--- src/rtl/trng_pkg.sv ---
// Shared constants and lane-state type for the TRNG entropy conditioner.
package trng_pkg;
  localparam int N_SRC      = 6;
  localparam int FIFO_DEPTH = 16;
  localparam int PTR_W      = $clog2(FIFO_DEPTH);
  localparam int CNT_W      = PTR_W + 1;
  localparam int PCNT_W     = $clog2(N_SRC + 1);

  // Von Neumann pairing state of one lane.
  typedef struct packed {
    logic hold;
    logic data;
  } lane_t;
endpackage

--- src/rtl/trng_bit_fifo.sv ---
// Multi-push, single-pop bit FIFO; excess pushes are dropped from the top and latch overflow.
module trng_bit_fifo
  import trng_pkg::*;
(
  input  logic              clk,
  input  logic              rst_n,
  input  logic [PCNT_W-1:0] push_cnt_i,
  input  logic [N_SRC-1:0]  push_data_i,
  output logic              out_valid_o,
  output logic              out_bit_o,
  output logic              writing_o,
  output logic              overflow_o
);

  logic [FIFO_DEPTH-1:0] mem_q, mem_d;
  logic [PTR_W-1:0]      rd_ptr_q, rd_ptr_d, wr_ptr_q, wr_ptr_d;
  logic [CNT_W-1:0]      count_q, count_d;
  logic                  writing_q, writing_d;
  logic                  overflow_q, overflow_d;
  logic                  pop;
  logic [CNT_W-1:0]      cnt_post, free, push_ext, accept;

  always_comb begin
    pop      = (count_q != '0);
    cnt_post = count_q - CNT_W'(pop);
    // Room is measured after this edge's pop so a full FIFO still takes one bit.
    free     = CNT_W'(FIFO_DEPTH) - cnt_post;
    push_ext = CNT_W'(push_cnt_i);
    accept   = (push_ext > free) ? free : push_ext;
    mem_d    = mem_q;
    for (int k = 0; k < N_SRC; k++) begin
      if (CNT_W'(k) < accept) begin
        mem_d[wr_ptr_q + PTR_W'(k)] = push_data_i[k];
      end
    end
    rd_ptr_d   = rd_ptr_q + PTR_W'(pop);
    wr_ptr_d   = wr_ptr_q + accept[PTR_W-1:0];
    count_d    = cnt_post + accept;
    writing_d  = (accept != '0);
    overflow_d = overflow_q | (push_ext > free);
  end

  always_ff @(posedge clk or negedge rst_n) begin
    if (!rst_n) begin
      mem_q      <= '0;
      rd_ptr_q   <= '0;
      wr_ptr_q   <= '0;
      count_q    <= '0;
      writing_q  <= 1'b0;
      overflow_q <= 1'b0;
    end else begin
      mem_q      <= mem_d;
      rd_ptr_q   <= rd_ptr_d;
      wr_ptr_q   <= wr_ptr_d;
      count_q    <= count_d;
      writing_q  <= writing_d;
      overflow_q <= overflow_d;
    end
  end

  assign out_valid_o = (count_q != '0);
  assign out_bit_o   = (count_q != '0) ? mem_q[rd_ptr_q] : 1'b0;
  assign writing_o   = writing_q;
  assign overflow_o  = overflow_q;

endmodule

--- src/rtl/trng_markov.sv ---
// Six-lane von Neumann debiaser feeding a serial bit FIFO.
// Optional raw bypass input is enabled with `define TRNG_BYPASS_EN.
module trng_markov
  import trng_pkg::*;
(
  input  logic             clk,
  input  logic             reset,
`ifdef TRNG_BYPASS_EN
  input  logic             bypass,
`endif
  input  logic [N_SRC-1:0] bits,
  input  logic [N_SRC-1:0] valid,
  output logic             out_valid,
  output logic             out,
  output logic             writing,
  output logic             overflow
);

  // Output stream is pop-only: there is no ready; whenever out_valid is high
  // the consumer takes out and the head is removed on the next rising edge.

  lane_t [N_SRC-1:0] lane_q, lane_d;
  logic [N_SRC-1:0]  emit_vld, emit_bit;
  logic [N_SRC-1:0]  push_data;
  logic [PCNT_W-1:0] push_cnt;

  always_comb begin
    lane_d   = lane_q;
    emit_vld = '0;
    emit_bit = '0;
    for (int i = 0; i < N_SRC; i++) begin
`ifdef TRNG_BYPASS_EN
      if (bypass) begin
        lane_d[i].hold = 1'b0;
        emit_vld[i]    = valid[i];
        emit_bit[i]    = bits[i];
      end else
`endif
      if (valid[i]) begin
        if (!lane_q[i].hold) begin
          lane_d[i].hold = 1'b1;
          lane_d[i].data = bits[i];
        end else begin
          lane_d[i].hold = 1'b0;
          emit_vld[i]    = (lane_q[i].data != bits[i]);
          emit_bit[i]    = lane_q[i].data;
        end
      end
    end
  end

  // Pack emitted bits to the bottom, lane 0 first, so the FIFO sees a dense burst.
  always_comb begin
    push_data = '0;
    push_cnt  = '0;
    for (int i = 0; i < N_SRC; i++) begin
      if (emit_vld[i]) begin
        push_data[push_cnt] = emit_bit[i];
        push_cnt            = push_cnt + 1'b1;
      end
    end
  end

  always_ff @(posedge clk or negedge reset) begin
    if (!reset) begin
      lane_q <= '0;
    end else begin
      lane_q <= lane_d;
    end
  end

  trng_bit_fifo u_fifo (
    .clk         (clk),
    .rst_n       (reset),
    .push_cnt_i  (push_cnt),
    .push_data_i (push_data),
    .out_valid_o (out_valid),
    .out_bit_o   (out),
    .writing_o   (writing),
    .overflow_o  (overflow)
  );

endmodule

--- config.mk ---
export PLATFORM = asap7
export DESIGN_NAME = trng_markov
export DESIGN_NICKNAME = d
export VERILOG_FILES = /design/src/rtl/trng_pkg.sv /design/src/rtl/trng_bit_fifo.sv /design/src/rtl/trng_markov.sv
export SDC_FILE = /design/constraint.sdc
export NUM_CORES = 1
export LEC_CHECK = 0
export BUFFER_PORTS_ARGS = -buffer_cell BUFx2_ASAP7_75t_R
export CAP_MARGIN = 0
export CORE_MARGIN = 3
export CORE_UTILIZATION = 50
export CORNER = TC
export CTS_CLUSTER_DIAMETER = 50
export DETAILED_ROUTE_END_ITERATION = 16
export PLACE_DENSITY = 0.69
export SYNTH_ARGS = -nofsm -noshare
export SYNTH_HDL_FRONTEND = slang
export SYNTH_SLANG_ARGS = --single-unit
--- constraint.sdc ---
# times in ps, capacitances in fF
create_clock -name clk -period 1225 [get_ports clk]
set_input_delay 61.25 -clock clk [delete_from_list [all_inputs] [get_ports clk]]
set_output_delay 61.25 -clock clk [all_outputs]
set_load 0.5 [all_outputs]
=== Word-level counts from Yosys, hierarchy flattened ===
Index checks and enable logic that the tools add are counted.

* Flip-flop bits (word level): 43
* Bits of input ports: 14
* Output and inout port bits: 4
* Logic and storage cells: 180

* Add/subtract/negate cells: 15
* Magnitude comparators: 30
* Equal/unequal tests: 6
* Muxes and demuxes: 85
* Bitwise operators: 7
* Reductions and logical operators: 19

{| class="wikitable"
|+ Operators by type and width
! cell !! count
|-
| $bwmux 16 || 6
|-
| $mux 16 || 6
|-
| $mux 1 || 45
|-
| $lt 4x5->1 const B || 7
|-
| $bwmux 6 || 5
|-
| $mux 6 || 5
|-
| $demux 1 s4 || 6
|-
| $ge 4x1->1 const B || 6
|-
| $lt 3x4->1 const B || 5
|-
| $add 3x1->3 const B || 5
|-
| $demux 1 s3 || 5
|-
| $ge 3x1->1 const B || 5
|-
| $mux 3 || 5
|-
| $reduce_and 2->1 || 6
|-
| $logic_and 1x1->1 || 11
|-
| $lt 1x5->1 const A || 2
|-
| $lt 2x5->1 const A || 2
|-
| $lt 3x5->1 const A || 2
|-
| $reduce_bool 5->1 || 2
|-
| $add 4x2->4 const B || 2
|-
| $add 4x3->4 const B || 2
|-
| $ne 1x1->1 || 6
|-
| $not 1->1 || 6
|-
| $add 5x5->5 || 1
|-
| other kinds (9) || 9
|}

=== Longest topological paths before layout ===
Gate-level depths: netlist of the first run.

* Word-level depth: 30
* Gate-level depth with buffers: 19
* Mapped depth without buffers: 16

=== Hierarchy ===
Synthesis of the first run repeated with hierarchy kept, for this count alone.

* Cells, all modules: 653
* Area, all modules: 78.003 µm²

{| class="wikitable"
|+ Modules (own cells, without submodules)
! module !! times used !! cells an instance !! area an instance (µm²)
|-
| trng_bit_fifo || 1 || 472 || 56.177
|-
| trng_markov || 1 || 181 || 21.826
|}

=== Worst setup path before layout of the first run ===
Ideal clock, no wire load.

* Path type: reg-to-reg
* From: register lane_q[4] (netlist name)
* To: register u_fifo.count_q[4]
* Library setup time: 8.5 ps
* Data arrival time: 640.2 ps
* Required time: 1,216.5 ps
* Slack: 576.3 ps
* Cell stages (with the launch flop): 19
* Period minus slack after synthesis: 648.7 ps
* Cells stage by stage: DFFASRHQNx1 -> XOR2x2 -> NOR3x1 -> BUFx4f -> OA21x2 -> OA211x2 -> AOI221x1 -> AO21x1 -> AOI211x1 -> OR3x1 -> NAND2x2 -> BUFx2 -> INVx1 -> FAx1 -> INVx1 -> FAx1 -> INVx1 -> OR4x1 -> OA211x2

* Longest elaborated chain between the ends: 13

{| class="wikitable"
|+ RTL lines
! item !! RTL line !! source
|-
| from (decl) || trng_markov.sv:22 || <nowiki>lane_t [N_SRC-1:0] lane_q, lane_d;</nowiki>
|-
| from (signal assigned) || trng_markov.sv:68 || <nowiki>lane_q <= lane_d;</nowiki>
|-
| $ne 1x1->1 * || trng_markov.sv:45 || <nowiki>emit_vld[i] = (lane_q[i].data != bits[i]);</nowiki>
|-
| $mux 1 * || trng_markov.sv:40 || <nowiki>if (!lane_q[i].hold) begin</nowiki>
|-
| $mux 1 * || trng_markov.sv:39 || <nowiki>if (valid[i]) begin</nowiki>
|-
| $mux 3 * || trng_markov.sv:57 || <nowiki>if (emit_vld[i]) begin</nowiki>
|-
| $add 3x1->3 || trng_markov.sv:59 || <nowiki>push_cnt = push_cnt + 1'b1;</nowiki>
|-
| $mux 3 * || trng_markov.sv:57 ||
|-
| $add 3x1->3 || trng_markov.sv:59 ||
|-
| $mux 3 * || trng_markov.sv:57 ||
|-
| $add 3x1->3 || trng_markov.sv:59 ||
|-
| $mux 3 * || trng_markov.sv:57 ||
|-
| $gt 3x5->1 || trng_bit_fifo.sv:29 || <nowiki>accept = (push_ext > free) ? free : push_ext;</nowiki>
|-
| $mux 5 * || trng_bit_fifo.sv:29 ||
|-
| $add 5x5->5 * || trng_bit_fifo.sv:38 || <nowiki>count_d = cnt_post + accept;</nowiki>
|-
| named net u_fifo.count_d[4] || trng_bit_fifo.sv:17 || <nowiki>logic [CNT_W-1:0] count_q, count_d;</nowiki>
|-
| to (signal assigned) || trng_bit_fifo.sv:55 || <nowiki>count_q <= count_d;</nowiki>
|-
| to (decl) || trng_bit_fifo.sv:17 ||
|}

The timed path passes the listed nets; every way through them passes the cells marked *.
A chain may end at the register's enable or synchronous reset.

=== Worst setup path in the final report of the first run ===
* From: register lane_q[2] (netlist name)
* To: register u_fifo.count_q[4]

* Longest elaborated chain between the ends: 15

{| class="wikitable"
|+ RTL lines
! item !! RTL line
|-
| $ne 1x1->1 * || trng_markov.sv:45
|-
| $mux 1 * || trng_markov.sv:40
|-
| $mux 1 * || trng_markov.sv:39
|-
| $mux 3 * || trng_markov.sv:57
|-
| $add 3x1->3 || trng_markov.sv:59
|-
| $mux 3 * || trng_markov.sv:57
|-
| $add 3x1->3 || trng_markov.sv:59
|-
| $mux 3 * || trng_markov.sv:57
|-
| $add 3x1->3 || trng_markov.sv:59
|-
| $mux 3 * || trng_markov.sv:57
|-
| $add 3x1->3 || trng_markov.sv:59
|-
| $mux 3 * || trng_markov.sv:57
|-
| $gt 3x5->1 || trng_bit_fifo.sv:29
|-
| $mux 5 * || trng_bit_fifo.sv:29
|-
| $add 5x5->5 * || trng_bit_fifo.sv:38
|-
| named net u_fifo.count_d[4] || trng_bit_fifo.sv:17
|}

Marked as above.

==> results of run 1 <==
cell usage in the layout, fill, tap and decap left out, types with 6 or more instances in the layout:
master and count:
NOR2x1 7, BUFx2 18, AOI22x1 25, AOI221x1 7
OR4x1 9, NAND2x1 53, TIEHIx1 43, AND4x1 11
XNOR2x2 21, AND3x1 28, INVx1 41, OR2x2 7
OA211x2 22, AO21x1 55, AND2x2 51, AO32x1 14
AO22x1 10, OA21x2 40, AOI21x1 19, OR3x1 32
AO221x1 16, DFFASRHQNx1 43, AO222x2 6, OAI21x1 12
area by class of cell:
cell class | instances | area (um^2) | area share [%]
Clock buffer | 6 | 0.583 | 0.739
Clock inverter | 2 | 0.146 | 0.185
Inverter | 42 | 1.85 | 2.35
Multi-Input combinational cell | 485 | 54.2 | 68.7
Sequential cell | 43 | 16.3 | 20.6
Tap cell | 90 | 2.62 | 3.32
Tie cell | 43 | 1.88 | 2.38
Timing Repair Buffer | 18 | 1.33 | 1.68
layer usage:
layer | global-route usage [%] | routed length [um] | up-vias | share of wire [%]
M7 | 0 | 0 | - | 0
M2 | 13.6 | 620 | 3407 | 35
M6 | 0 | 0 | 0 | 0
M5 | 1.04 | 32 | 3 | 1.8
M4 | 1.58 | 206 | 42 | 12
M1 | - | - | 2277 | -
M3 | 13.0 | 913 | 515 | 51
through the flow:
step | total power [uW] | std cells | hold slack (ps) | utilization, %
floorplan | 410 | 666 | 40.1 | -
global placement | 422 | 721 | 69.9 | 52.1
detailed placement | 426 | 721 | 71.0 | 52.1
CTS | 449 | 729 | 21.6 | 52.5
global route | 467 | 729 | 19.1 | 52.5
finish | 452 | 729 | 22.8 | 52.5
cell families (layout without fill, tap and decap cells):
family,Yosys count,after routing,synth area share [%]
AO/OA/AOI/OAI,243,243,38.3
XOR/XNOR,27,27,5.68
adder cells (fa/ha/maj),6,6,1.40
buffers and inverters,95,68,8.33
flip-flops,43,43,21.2
other,1,43,0.0568
AND/OR/NAND/NOR,209,209,25.1
Yosys cell counts, types with 2 or more instances:
library cell  number
AND2x2            51
AND3x1            28
AND4x1            11
AO21x1            55
AO221x1           16
AO222x2            6
AO22x1            10
AO32x1            14
AOI21x1           19
AOI221x1           7
AOI22x1           25
BUFx2             35
BUFx3             12
BUFx6f             4
DFFASRHQNx1       43
FAx1               4
INVx1             41
MAJx2              2
NAND2x1           53
NAND3x1            5
NOR2x1             7
NOR3x1             3
OA211x2           22
OA21x2            40
OA221x2            2
OA222x2            3
OA22x2             5
OAI21x1           12
OAI22x1            2
OR2x2              7
OR3x1             32
OR4x1              9
XNOR2x1            2
XNOR2x2           21
XOR2x2             3
worst max-delay path by stage:
stage | from | endpoint | slack, ps | depth (start not counted)
2_1_floorplan | lane_q[4]$_DFFE_PN0P_ | u_fifo.count_q[4]$_DFF_PN0_ | 576 | 18
3_3_place_gp | bits[0] | u_fifo.count_q[4]$_DFF_PN0_ | 529 | 17
3_5_place_dp | bits[0] | u_fifo.count_q[4]$_DFF_PN0_ | 522 | 17
4_1_cts | lane_q[2]$_DFFE_PN0P_ | u_fifo.count_q[4]$_DFF_PN0_ | 519 | 16
5_1_grt | lane_q[2]$_DFFE_PN0P_ | u_fifo.count_q[4]$_DFF_PN0_ | 490 | 16
6_report | lane_q[2]$_DFFE_PN0P_ | u_fifo.count_q[4]$_DFF_PN0_ | 516 | 16
flip-flops by register name, indices dropped and copies added (netlist names):
| signal | count |
|---|---|
| u_fifo.wr_ptr_q | 4 |
| u_fifo.overflow_o | 1 |
| lane_q | 12 |
| u_fifo.rd_ptr_q | 4 |
| u_fifo.mem_q | 16 |
| u_fifo.writing_o | 1 |
| u_fifo.count_q | 5 |
where the power goes:
part           switching (uW)  internal [uW]  total (uW)
clock network            14.9           8.90        23.8
registers                30.1           72.9         103
logic                     188            137         325
total                     233            219         452
==> flow_summary_export.csv, run 1 <==
group,metric,value,unit
sta,final_hold_viol_count,0,
clock_network,numCtsBuffers,5,
place,postPlaceCellArea,78.2,um^2
clock_network,clk_pin_slew,27,ps
sta,clock.fmax,1410,MHz
power_and_ir_drop,p_leak,0.0601,uW
routing,ant_nets,0,
sta,setup_viol,0,
job,timing.max_cap.violations,0,
final_layout,syn_to_final_growth,2.54,%
logic_synthesis,synthesis.area,77.0,um^2
final_layout,antennaDiodeCount,0,
place,dp_hpwl,1270,um
routing,drc_errors,0,
clock_network,cts.sinks,43,
routing,vias_per_cell,8.57,
logic_synthesis,synthFlopType,"DFFASRHQNx1",
final_layout,finalInstanceArea,79.0,um^2
critical_path,timing.rr.end,"u_fifo.count_q[4]$_DFF_PN0_",
global_routing,grt_first_pass_wirelength,2790,um
global_routing,grt-ovfl-total,0,
logic_synthesis,yosys.area.top_type,"DFFASRHQNx1",
sta,rsz0062_at_grt,"false",
clock_network,clock_tree.buffer_depth,2,
sta,finalCritPeriodShare,57.9,%
clock_network,cts_setup_buffers,0,
critical_path,worstSetupPathType,"flip-flop to flip-flop",
clock_network,h-tree-depth,2,
power_and_ir_drop,max-vdd-ir-drop,1.25,mV
routing,finalWirelength,1770,um
die,dieArea,339,um^2
critical_path,endpoint_kind,"flip-flop",
logic_synthesis,ys_ff_latch,43,
sta,setup_slack,516,ps
sta,final_max_slew_viol_count,0,
hold_path,min_from,"bits[2]",
critical_path,r2r_cells,16,
routing,drt_pre_antenna_iters,4,
logic_synthesis,yosysTopAreaCellShare,21.2,%
clock_network,cts_tree,"built",
clock_network,clk_latency,60,ps
sta,relSlewSlack,37.1,%
critical_path,arrival,765,ps
routing,vias,6244,
die,io_pins,18,
logic_synthesis,async_flop_share,100,%
die,rows,45,
final_layout,finalNetCount,656,
sta,finClkSkew,4.62,ps
critical_path,cp_common_cell,"INVx1",
hold_path,hp-class,"input pin to flip-flop",
critical_path,worstPathMaxFanout,18,
sta,fin_crit,709,ps
logic_synthesis,syn_inst,624,
logic_synthesis,yosys.cell_types.count,48,
critical_path,reg2reg_slack,516,ps
sta,max_slew.worst_pin.slew,201,ps
routing,routedWlPerCell,2.43,um
clock_network,cts_resized,0,
logic_synthesis,synthTopCellsByArea,"DFFASRHQNx1, AO21x1, NAND2x1",
critical_path,cpLargestDelayFamily,"simple AND/OR/NAND/NOR gates",
critical_path,crit_chain,"XOR2x1 -> NOR3x1 -> XNOR2x2 -> XNOR2x1 -> AO21x1 -> AND3x1 -> AOI211x1 -> OR3x1 -> NAND2x2 -> INVx1 -> FAx1 -> INVx1 -> FAx1 -> INVx1 -> OR4x1 -> OA211x2",
logic_synthesis,postSynthAreaPerCell,0.123,um^2
hold_path,hold_depth,2,
sta,tns,0,ps
critical_path,required,1281,ps
place,dpl_worst_slack,522,ps
clock_network,hold_buffers,0,
place,io_buffers,17,
logic_synthesis,ys_seq_area_share,21.2,%
final_layout,n_fill_cell,816,
routing,drt_iter0_drc,155,
power_and_ir_drop,power_density,5730,nW/um^2
hold_path,min_to,"lane_q[4]$_DFFE_PN0P_",
logic_synthesis,ys_warn_count,1,
status,outcome,"completed",
clock_network,root_buffer,"BUFx4",
final_layout,drive_gt1_share,30.7,%
global_routing,grt_usage,6.10,%
die,die_h,18.4,um
critical_path,timing.rr.start,"lane_q[2]$_DFFE_PN0P_",
critical_path,cp-start-kind,"flip-flop",
die,start_util,51.2,%
critical_path,cp_slowest_cell,"DFFASRHQNx1",
place,place_congestion,0.591,
die,fp.dieW,18.4,um
global_routing,grt_start_max_net_pins,48,
die,core_area,150,um^2
critical_path,path_buf_inv,3,
global_routing,grt_pass1_vias,5428,
critical_path,cpPeakStageDelay,81,ps
Note: power is estimated with default switching activity, not from simulation.
==> run 2, diff against run 1 <==
- clock period: 1225 -> 717 ps (I/O delays scaled with it)
==> flow_summary_export.csv, run 2 (same netlist as run 1, synthesis figures left out) <==
group,metric,value,unit
die,io_pins,18,
power_and_ir_drop,power_density,9850,nW/um^2
job,timing.max_cap.violations,0,
sta,clock.fmax,1520,MHz
clock_network,cts.sinks,43,
sta,final_hold_viol_count,0,
final_layout,largest_register,"u_fifo.mem_q",
routing,vias_per_cell,8.48,
power_and_ir_drop,p_leak,0.0620,uW
clock_network,h-tree-depth,2,
final_layout,finalNetCount,671,
die,fp.dieW,18.4,um
sta,tns,0,ps
routing,drt_pre_antenna_iters,4,
die,core_area,150,um^2
sta,finalCritPeriodShare,91.9,%
clock_network,clock_tree.buffer_depth,2,
routing,drt_iter0_drc,248,
critical_path,arrival,715,ps
critical_path,cpLargestDelayFamily,"simple AND/OR/NAND/NOR gates",
global_routing,grt_pass1_vias,5506,
final_layout,n_fill_cell,792,
hold_path,hp-class,"input pin to flip-flop",
critical_path,cp_common_cell,"INVx1",
place,dpl_worst_slack,68.5,ps
clock_network,clk_latency,61,ps
critical_path,path_buf_inv,3,
final_layout,drive_gt1_share,32.3,%
place,dp.cells,727,
die,die_h,18.4,um
routing,drc_errors,0,
sta,setup_viol,0,
global_routing,grt_usage,6.21,%
global_routing,grt_first_pass_wirelength,2810,um
sta,setup_slack,58.1,ps
clock_network,hold_buffers,6,
critical_path,worstPathMaxFanout,12,
routing,ant_nets,0,
clock_network,root_buffer,"BUFx4",
routing,finalWirelength,1820,um
critical_path,cp_slowest_cell,"DFFASRHQNx1",
final_layout,most-common-layout-cells,"AO21x1, NAND2x1, AND2x2",
die,start_util,51.2,%
sta,fin_crit,659,ps
clock_network,cts_setup_buffers,0,
sta,rsz0062_at_grt,"false",
final_layout,syn_to_final_growth,4.37,%
critical_path,endpoint_kind,"flip-flop",
global_routing,grt_start_max_net_pins,46,
routing,vias,6309,
final_layout,final_common_cell,"AO21x1",
power_and_ir_drop,max-vdd-ir-drop,2.66,mV
final_layout,final_cells,744,
clock_network,cts_tree,"built",
clock_network,numCtsBuffers,5,
clock_network,cts_resized,0,
critical_path,cp-start-kind,"flip-flop",
global_routing,grt-ovfl-total,0,
sta,final_max_slew_viol_count,0,
die,rows,45,
status,outcome,"completed",
critical_path,crit_chain,"XOR2x1 -> NOR3x1 -> XNOR2x2 -> XNOR2x1 -> AO21x1 -> AND3x1 -> AOI211x1 -> OR3x1 -> NAND2x2 -> INVx1 -> FAx1 -> INVx1 -> FAx1 -> INVx1 -> OR4x1 -> OA211x2",
sta,finClkSkew,4.91,ps
critical_path,reg2reg_slack,58,ps
sta,max_slew.worst_pin.slew,207,ps
die,dieArea,339,um^2
sta,relSlewSlack,35.4,%
final_layout,antennaDiodeCount,0,
critical_path,worstSetupPathType,"flip-flop to flip-flop",
final_layout,top_regs,"u_fifo.mem_q: 16 flops, lane_q: 12 flops, u_fifo.count_q: 5 flops",
place,dp_hpwl,1290,um
final_layout,largest_reg_flops,16,
routing,routedWlPerCell,2.45,um
place,io_buffers,17,
clock_network,clk_pin_slew,27,ps
critical_path,cpPeakStageDelay,81,ps
place,place_congestion,0.597,
critical_path,required,773,ps
-- run 2: per-stage QoR --
stage	utilization, %	hold WS [ps]	cell area (um^2)	total power, uW
finish	53.5	5.54	80.4	792
global route	53.5	2.83	80.4	819
floorplan	-	14.7	78.8	701
detailed placement	52.4	66.4	78.7	737
global placement	52.4	66.4	78.7	730
CTS	53.3	0.746	80.1	786
-- run 2: path summary, 6_finish.rpt --
kind / start / endpoint / cells past startpoint
setup / recovery: lane_q[2]$_DFFE_PN0P_ / u_fifo.count_q[4]$_DFF_PN0_ / 16
hold / removal: valid[0] / lane_q[1]$_DFFE_PN0P_ / 2
setup reg to reg: lane_q[2]$_DFFE_PN0P_ / u_fifo.count_q[4]$_DFF_PN0_ / 16
hold reg to reg: u_fifo.overflow_o$_DFF_PN0_ / u_fifo.overflow_o$_DFF_PN0_ / 2
max in group asynchronous: reset / lane_q[8]$_DFFE_PN0P_ / 1
min in group asynchronous: reset / u_fifo.mem_q[6]$_DFF_PN0_ / 1
-- run 2: final cells by class --
class / count / area [um^2] / share of cell area, %
multi-input cells: 485 / 54.2 / 67.5
tie cells: 43 / 1.88 / 2.34
clock inverters: 1 / 0.0729 / 0.0907
well taps: 90 / 2.62 / 3.27
flip-flops and latches: 43 / 16.3 / 20.3
clock buffers: 7 / 0.889 / 1.11
repair buffers: 33 / 2.51 / 3.12
inverters: 42 / 1.85 / 2.30
-- run 2: worst register-to-register path, stage by stage (launching register included) --
cell and delay (ps):
DFFASRHQNx1 81, XOR2x1 37, NOR3x1 47, XNOR2x2 58, XNOR2x1 30, AO21x1 30
AND3x1 37, AOI211x1 47, OR3x1 56, NAND2x2 19, INVx1 26, FAx1 32
INVx1 18, FAx1 32, INVx1 30, OR4x1 39, OA211x2 36
-- run 2: routing by layer --
| metal | wire (um) | vias up | GRT usage (%) | part of all wire [%] |
|---|---|---|---|---|
| M3 | 959 | 461 | 13.7 | 53 |
| M5 | 40 | 0 | 1.17 | 2.2 |
| M4 | 205 | 43 | 1.64 | 11 |
| M2 | 615 | 3498 | 13.3 | 34 |
| M6 | 0 | 0 | 0 | 0 |
| M7 | 0 | - | 0 | 0 |
| M1 | - | 2307 | - | - |
-- run 2: power breakdown --
group	total (uW)	switching, uW	internal [uW]
registers	173	48.2	125
clock network	49.0	25.3	23.7
logic	570	328	242
==> run 3, diff against run 2 <==
- SYNTH_HIERARCHICAL: unset -> 1
- SYNTH_MINIMUM_KEEP_SIZE: unset -> 0
==> flow_summary_export.csv, run 3 <==
group,metric,value,unit
status,outcome,"completed",
routing,finalWirelength,1870,um
logic_synthesis,async_flop_share,100,%
sta,tns,0,ps
logic_synthesis,synthFlopType,"DFFASRHQNx1",
final_layout,seq_area,16.3,um^2
sta,relSlewSlack,34.4,%
sta,setup_viol,0,
critical_path,endpoint_kind,"flip-flop",
logic_synthesis,synthesis.area,78.0,um^2
die,die_h,18.5,um
clock_network,clock_tree.buffer_depth,2,
routing,drt_pre_antenna_iters,4,
die,fp.dieW,18.5,um
clock_network,clk_pin_slew,30,ps
final_layout,n_fill_cell,799,
critical_path,cp-start-kind,"flip-flop",
hold_path,min_to,"lane_q[7]$_DFFE_PN0P_",
final_layout,fin_util,54.5,%
critical_path,timing.rr.end,"u_fifo/mem_q[0]$_DFF_PN0_",
clock_network,cts.sinks,43,
place,dp_hpwl,1360,um
final_layout,multiInputGateArea,55.0,um^2
clock_network,h-tree-depth,2,
critical_path,reg2reg_slack,28,ps
sta,finClkSkew,4.50,ps
global_routing,grt-ovfl-total,0,
power_and_ir_drop,p_leak,0.0644,uW
final_layout,antennaDiodeCount,0,
sta,final_max_slew_viol_count,0,
logic_synthesis,ys_ff_latch,43,
clock_network,cts_resized,0,
routing,routed-wl-m3,923,um
critical_path,worstSetupPathType,"flip-flop to flip-flop",
routing,vias,6618,
sta,fin_crit,689,ps
sta,clock.fmax,1450,MHz
hold_path,hp-class,"input pin to flip-flop",
die,io_pins,18,
routing,routedWlPerCell,2.40,um
routing,ant_nets,0,
die,dieArea,342,um^2
sta,timing.hold.ws,4.34,ps
final_layout,drive_gt1_share,29.4,%
final_layout,most-common-layout-cells,"AO21x1, NAND2x1, INVx1",
routing,drc_errors,0,
final_layout,largest_reg_flops,16,
clock_network,cts_tree,"built",
critical_path,arrival,735,ps
job,timing.max_cap.violations,0,
power_and_ir_drop,finalPower,833,uW
global_routing,grt_start_max_net_pins,44,
logic_synthesis,yosys.cell_types.count,46,
routing,wl_m4,256,um
logic_synthesis,ys_seq_area_share,20.9,%
sta,final_hold_viol_count,0,
power_and_ir_drop,power_density,10100,nW/um^2
routing,routed.top_layer,"M7",
sta,finalCritPeriodShare,96.1,%
power_and_ir_drop,max-vdd-ir-drop,3.04,mV
final_layout,largest_register,"u_fifo/mem_q",
critical_path,r2r_cells,15,
die,core_area,151,um^2
place,io_buffers,17,
global_routing,grt_pass1_vias,5788,
place,place_congestion,0.608,
global_routing,grt_usage,6.48,%
logic_synthesis,yosys.area.top_type,"DFFASRHQNx1",
critical_path,worstPathMaxFanout,11,
clock_network,hold_buffers,8,
sta,max_slew.worst_pin.slew,210,ps
clock_network,root_buffer,"BUFx4",
logic_synthesis,postSynthAreaPerCell,0.119,um^2
routing,drt_iter0_drc,322,
logic_synthesis,synthTopCellsByArea,"DFFASRHQNx1, AO21x1, NAND2x1",
final_layout,final_common_cell,"AO21x1",
logic_synthesis,synthTopCellsByCount,"AO21x1, NAND2x1, INVx1",
sta,rsz0062_at_grt,"false",
final_layout,finalNetCount,707,
hold_path,min_from,"valid[3]",
logic_synthesis,synth.most_common_cell,"AO21x1",
critical_path,timing.rr.start,"lane_q[8]$_DFFE_PN0P_",
die,start_util,51.7,%
clock_network,cts_setup_buffers,0,
clock_network,clk_latency,62,ps
final_layout,top_regs,"u_fifo/mem_q: 16 flops, lane_q: 12 flops, u_fifo/count_q: 5 flops",
die,rows,45,
routing,vias_per_cell,8.48,
logic_synthesis,yosysTopAreaCellShare,20.9,%
logic_synthesis,ys_warn_count,33,
logic_synthesis,syn_inst,653,
critical_path,required,763,ps
routing,drt-m2-wl,661,um
clock_network,numCtsBuffers,5,
global_routing,grt_first_pass_wirelength,2980,um
final_layout,syn_to_final_growth,5.35,%
hold_path,hold_depth,2,
run 3: cell types whose count changed in the layout (fill, tap and decap cells not counted), sizes merged, moves of 10 or more:
cell and change:
AOI21 -16, AND3 +18, OA21 -18, OA211 +10, AND2 -12, AO32 -10, NOR2 +25
run 3: cell families (layout without fill, tap and decap cells):
| logic type | after synthesis | in the layout | synth area share [%] |
|---|---|---|---|
| simple gates | 263 | 263 | 31.4 |
| compound gates | 205 | 205 | 31.1 |
| buf+inv | 102 | 98 | 8.49 |
| flops | 43 | 43 | 20.9 |
| xor+xnor | 31 | 31 | 6.45 |
| fa+ha+maj | 7 | 7 | 1.55 |
| other cells | 2 | 43 | 0.112 |
run 3: area by class of cell:
type / instances / area share, %
Tap cell: 90 / 3.19
Clock buffer: 5 / 0.621
Inverter: 50 / 2.68
Clock inverter: 3 / 0.586
Multi-Input combinational cell: 506 / 66.9
Tie cell: 43 / 2.29
Sequential cell: 43 / 19.8
Timing Repair Buffer: 40 / 3.87
run 3: layer usage:
layer	global-route usage, %	vias up
M7	0.116	-
M6	0.0178	2
M5	0.933	2
M4	1.84	43
M3	12.7	570
M2	15.7	3608
M1	-	2393
run 3: how the worst max path moves through the flow:
stage                                     start                          end  slack, ps  cells past startpoint
after floorplan           lane_q[4]$_DFFE_PN0P_  u_fifo/count_q[4]$_DFF_PN0_         49                     21
after global placement    lane_q[8]$_DFFE_PN0P_    u_fifo/mem_q[0]$_DFF_PN0_         52                     15
after detailed placement  lane_q[8]$_DFFE_PN0P_    u_fifo/mem_q[0]$_DFF_PN0_         45                     15
after CTS                 lane_q[8]$_DFFE_PN0P_    u_fifo/mem_q[0]$_DFF_PN0_         37                     15
after global routing      lane_q[8]$_DFFE_PN0P_    u_fifo/mem_q[0]$_DFF_PN0_         11                     15
final                     lane_q[8]$_DFFE_PN0P_    u_fifo/mem_q[0]$_DFF_PN0_         28                     15
run 3: report_power, final:
group | total [uW] | internal, uW | switching, uW
Clock | 44.0 | 15.0 | 28.9
Sequential | 179 | 129 | 49.6
Combinational | 610 | 251 | 359
run 3: metrics by stage:
stage	area (um^2)	setup slack (ps)	cells
global route	82.2	10.8	780
CTS	82.1	37.1	779
global placement	80.5	52.2	763
finish	82.2	27.7	780
floorplan	79.8	48.6	694
detailed placement	80.5	44.6	763
run 3: worst max-delay path, stage by stage, from the launching register on:
cell         delay, ps
DFFASRHQNx1         75
XNOR2x1             29
AND3x1              57
XNOR2x2             46
AO21x1              20
OA21x2              17
OR4x1               41
AOI21x1             34
MAJx2               36
OA31x2              30
AOI211x1            41
OR3x1               75
NAND3x2             43
AND3x1              65
AO21x1              32
OA211x2             26
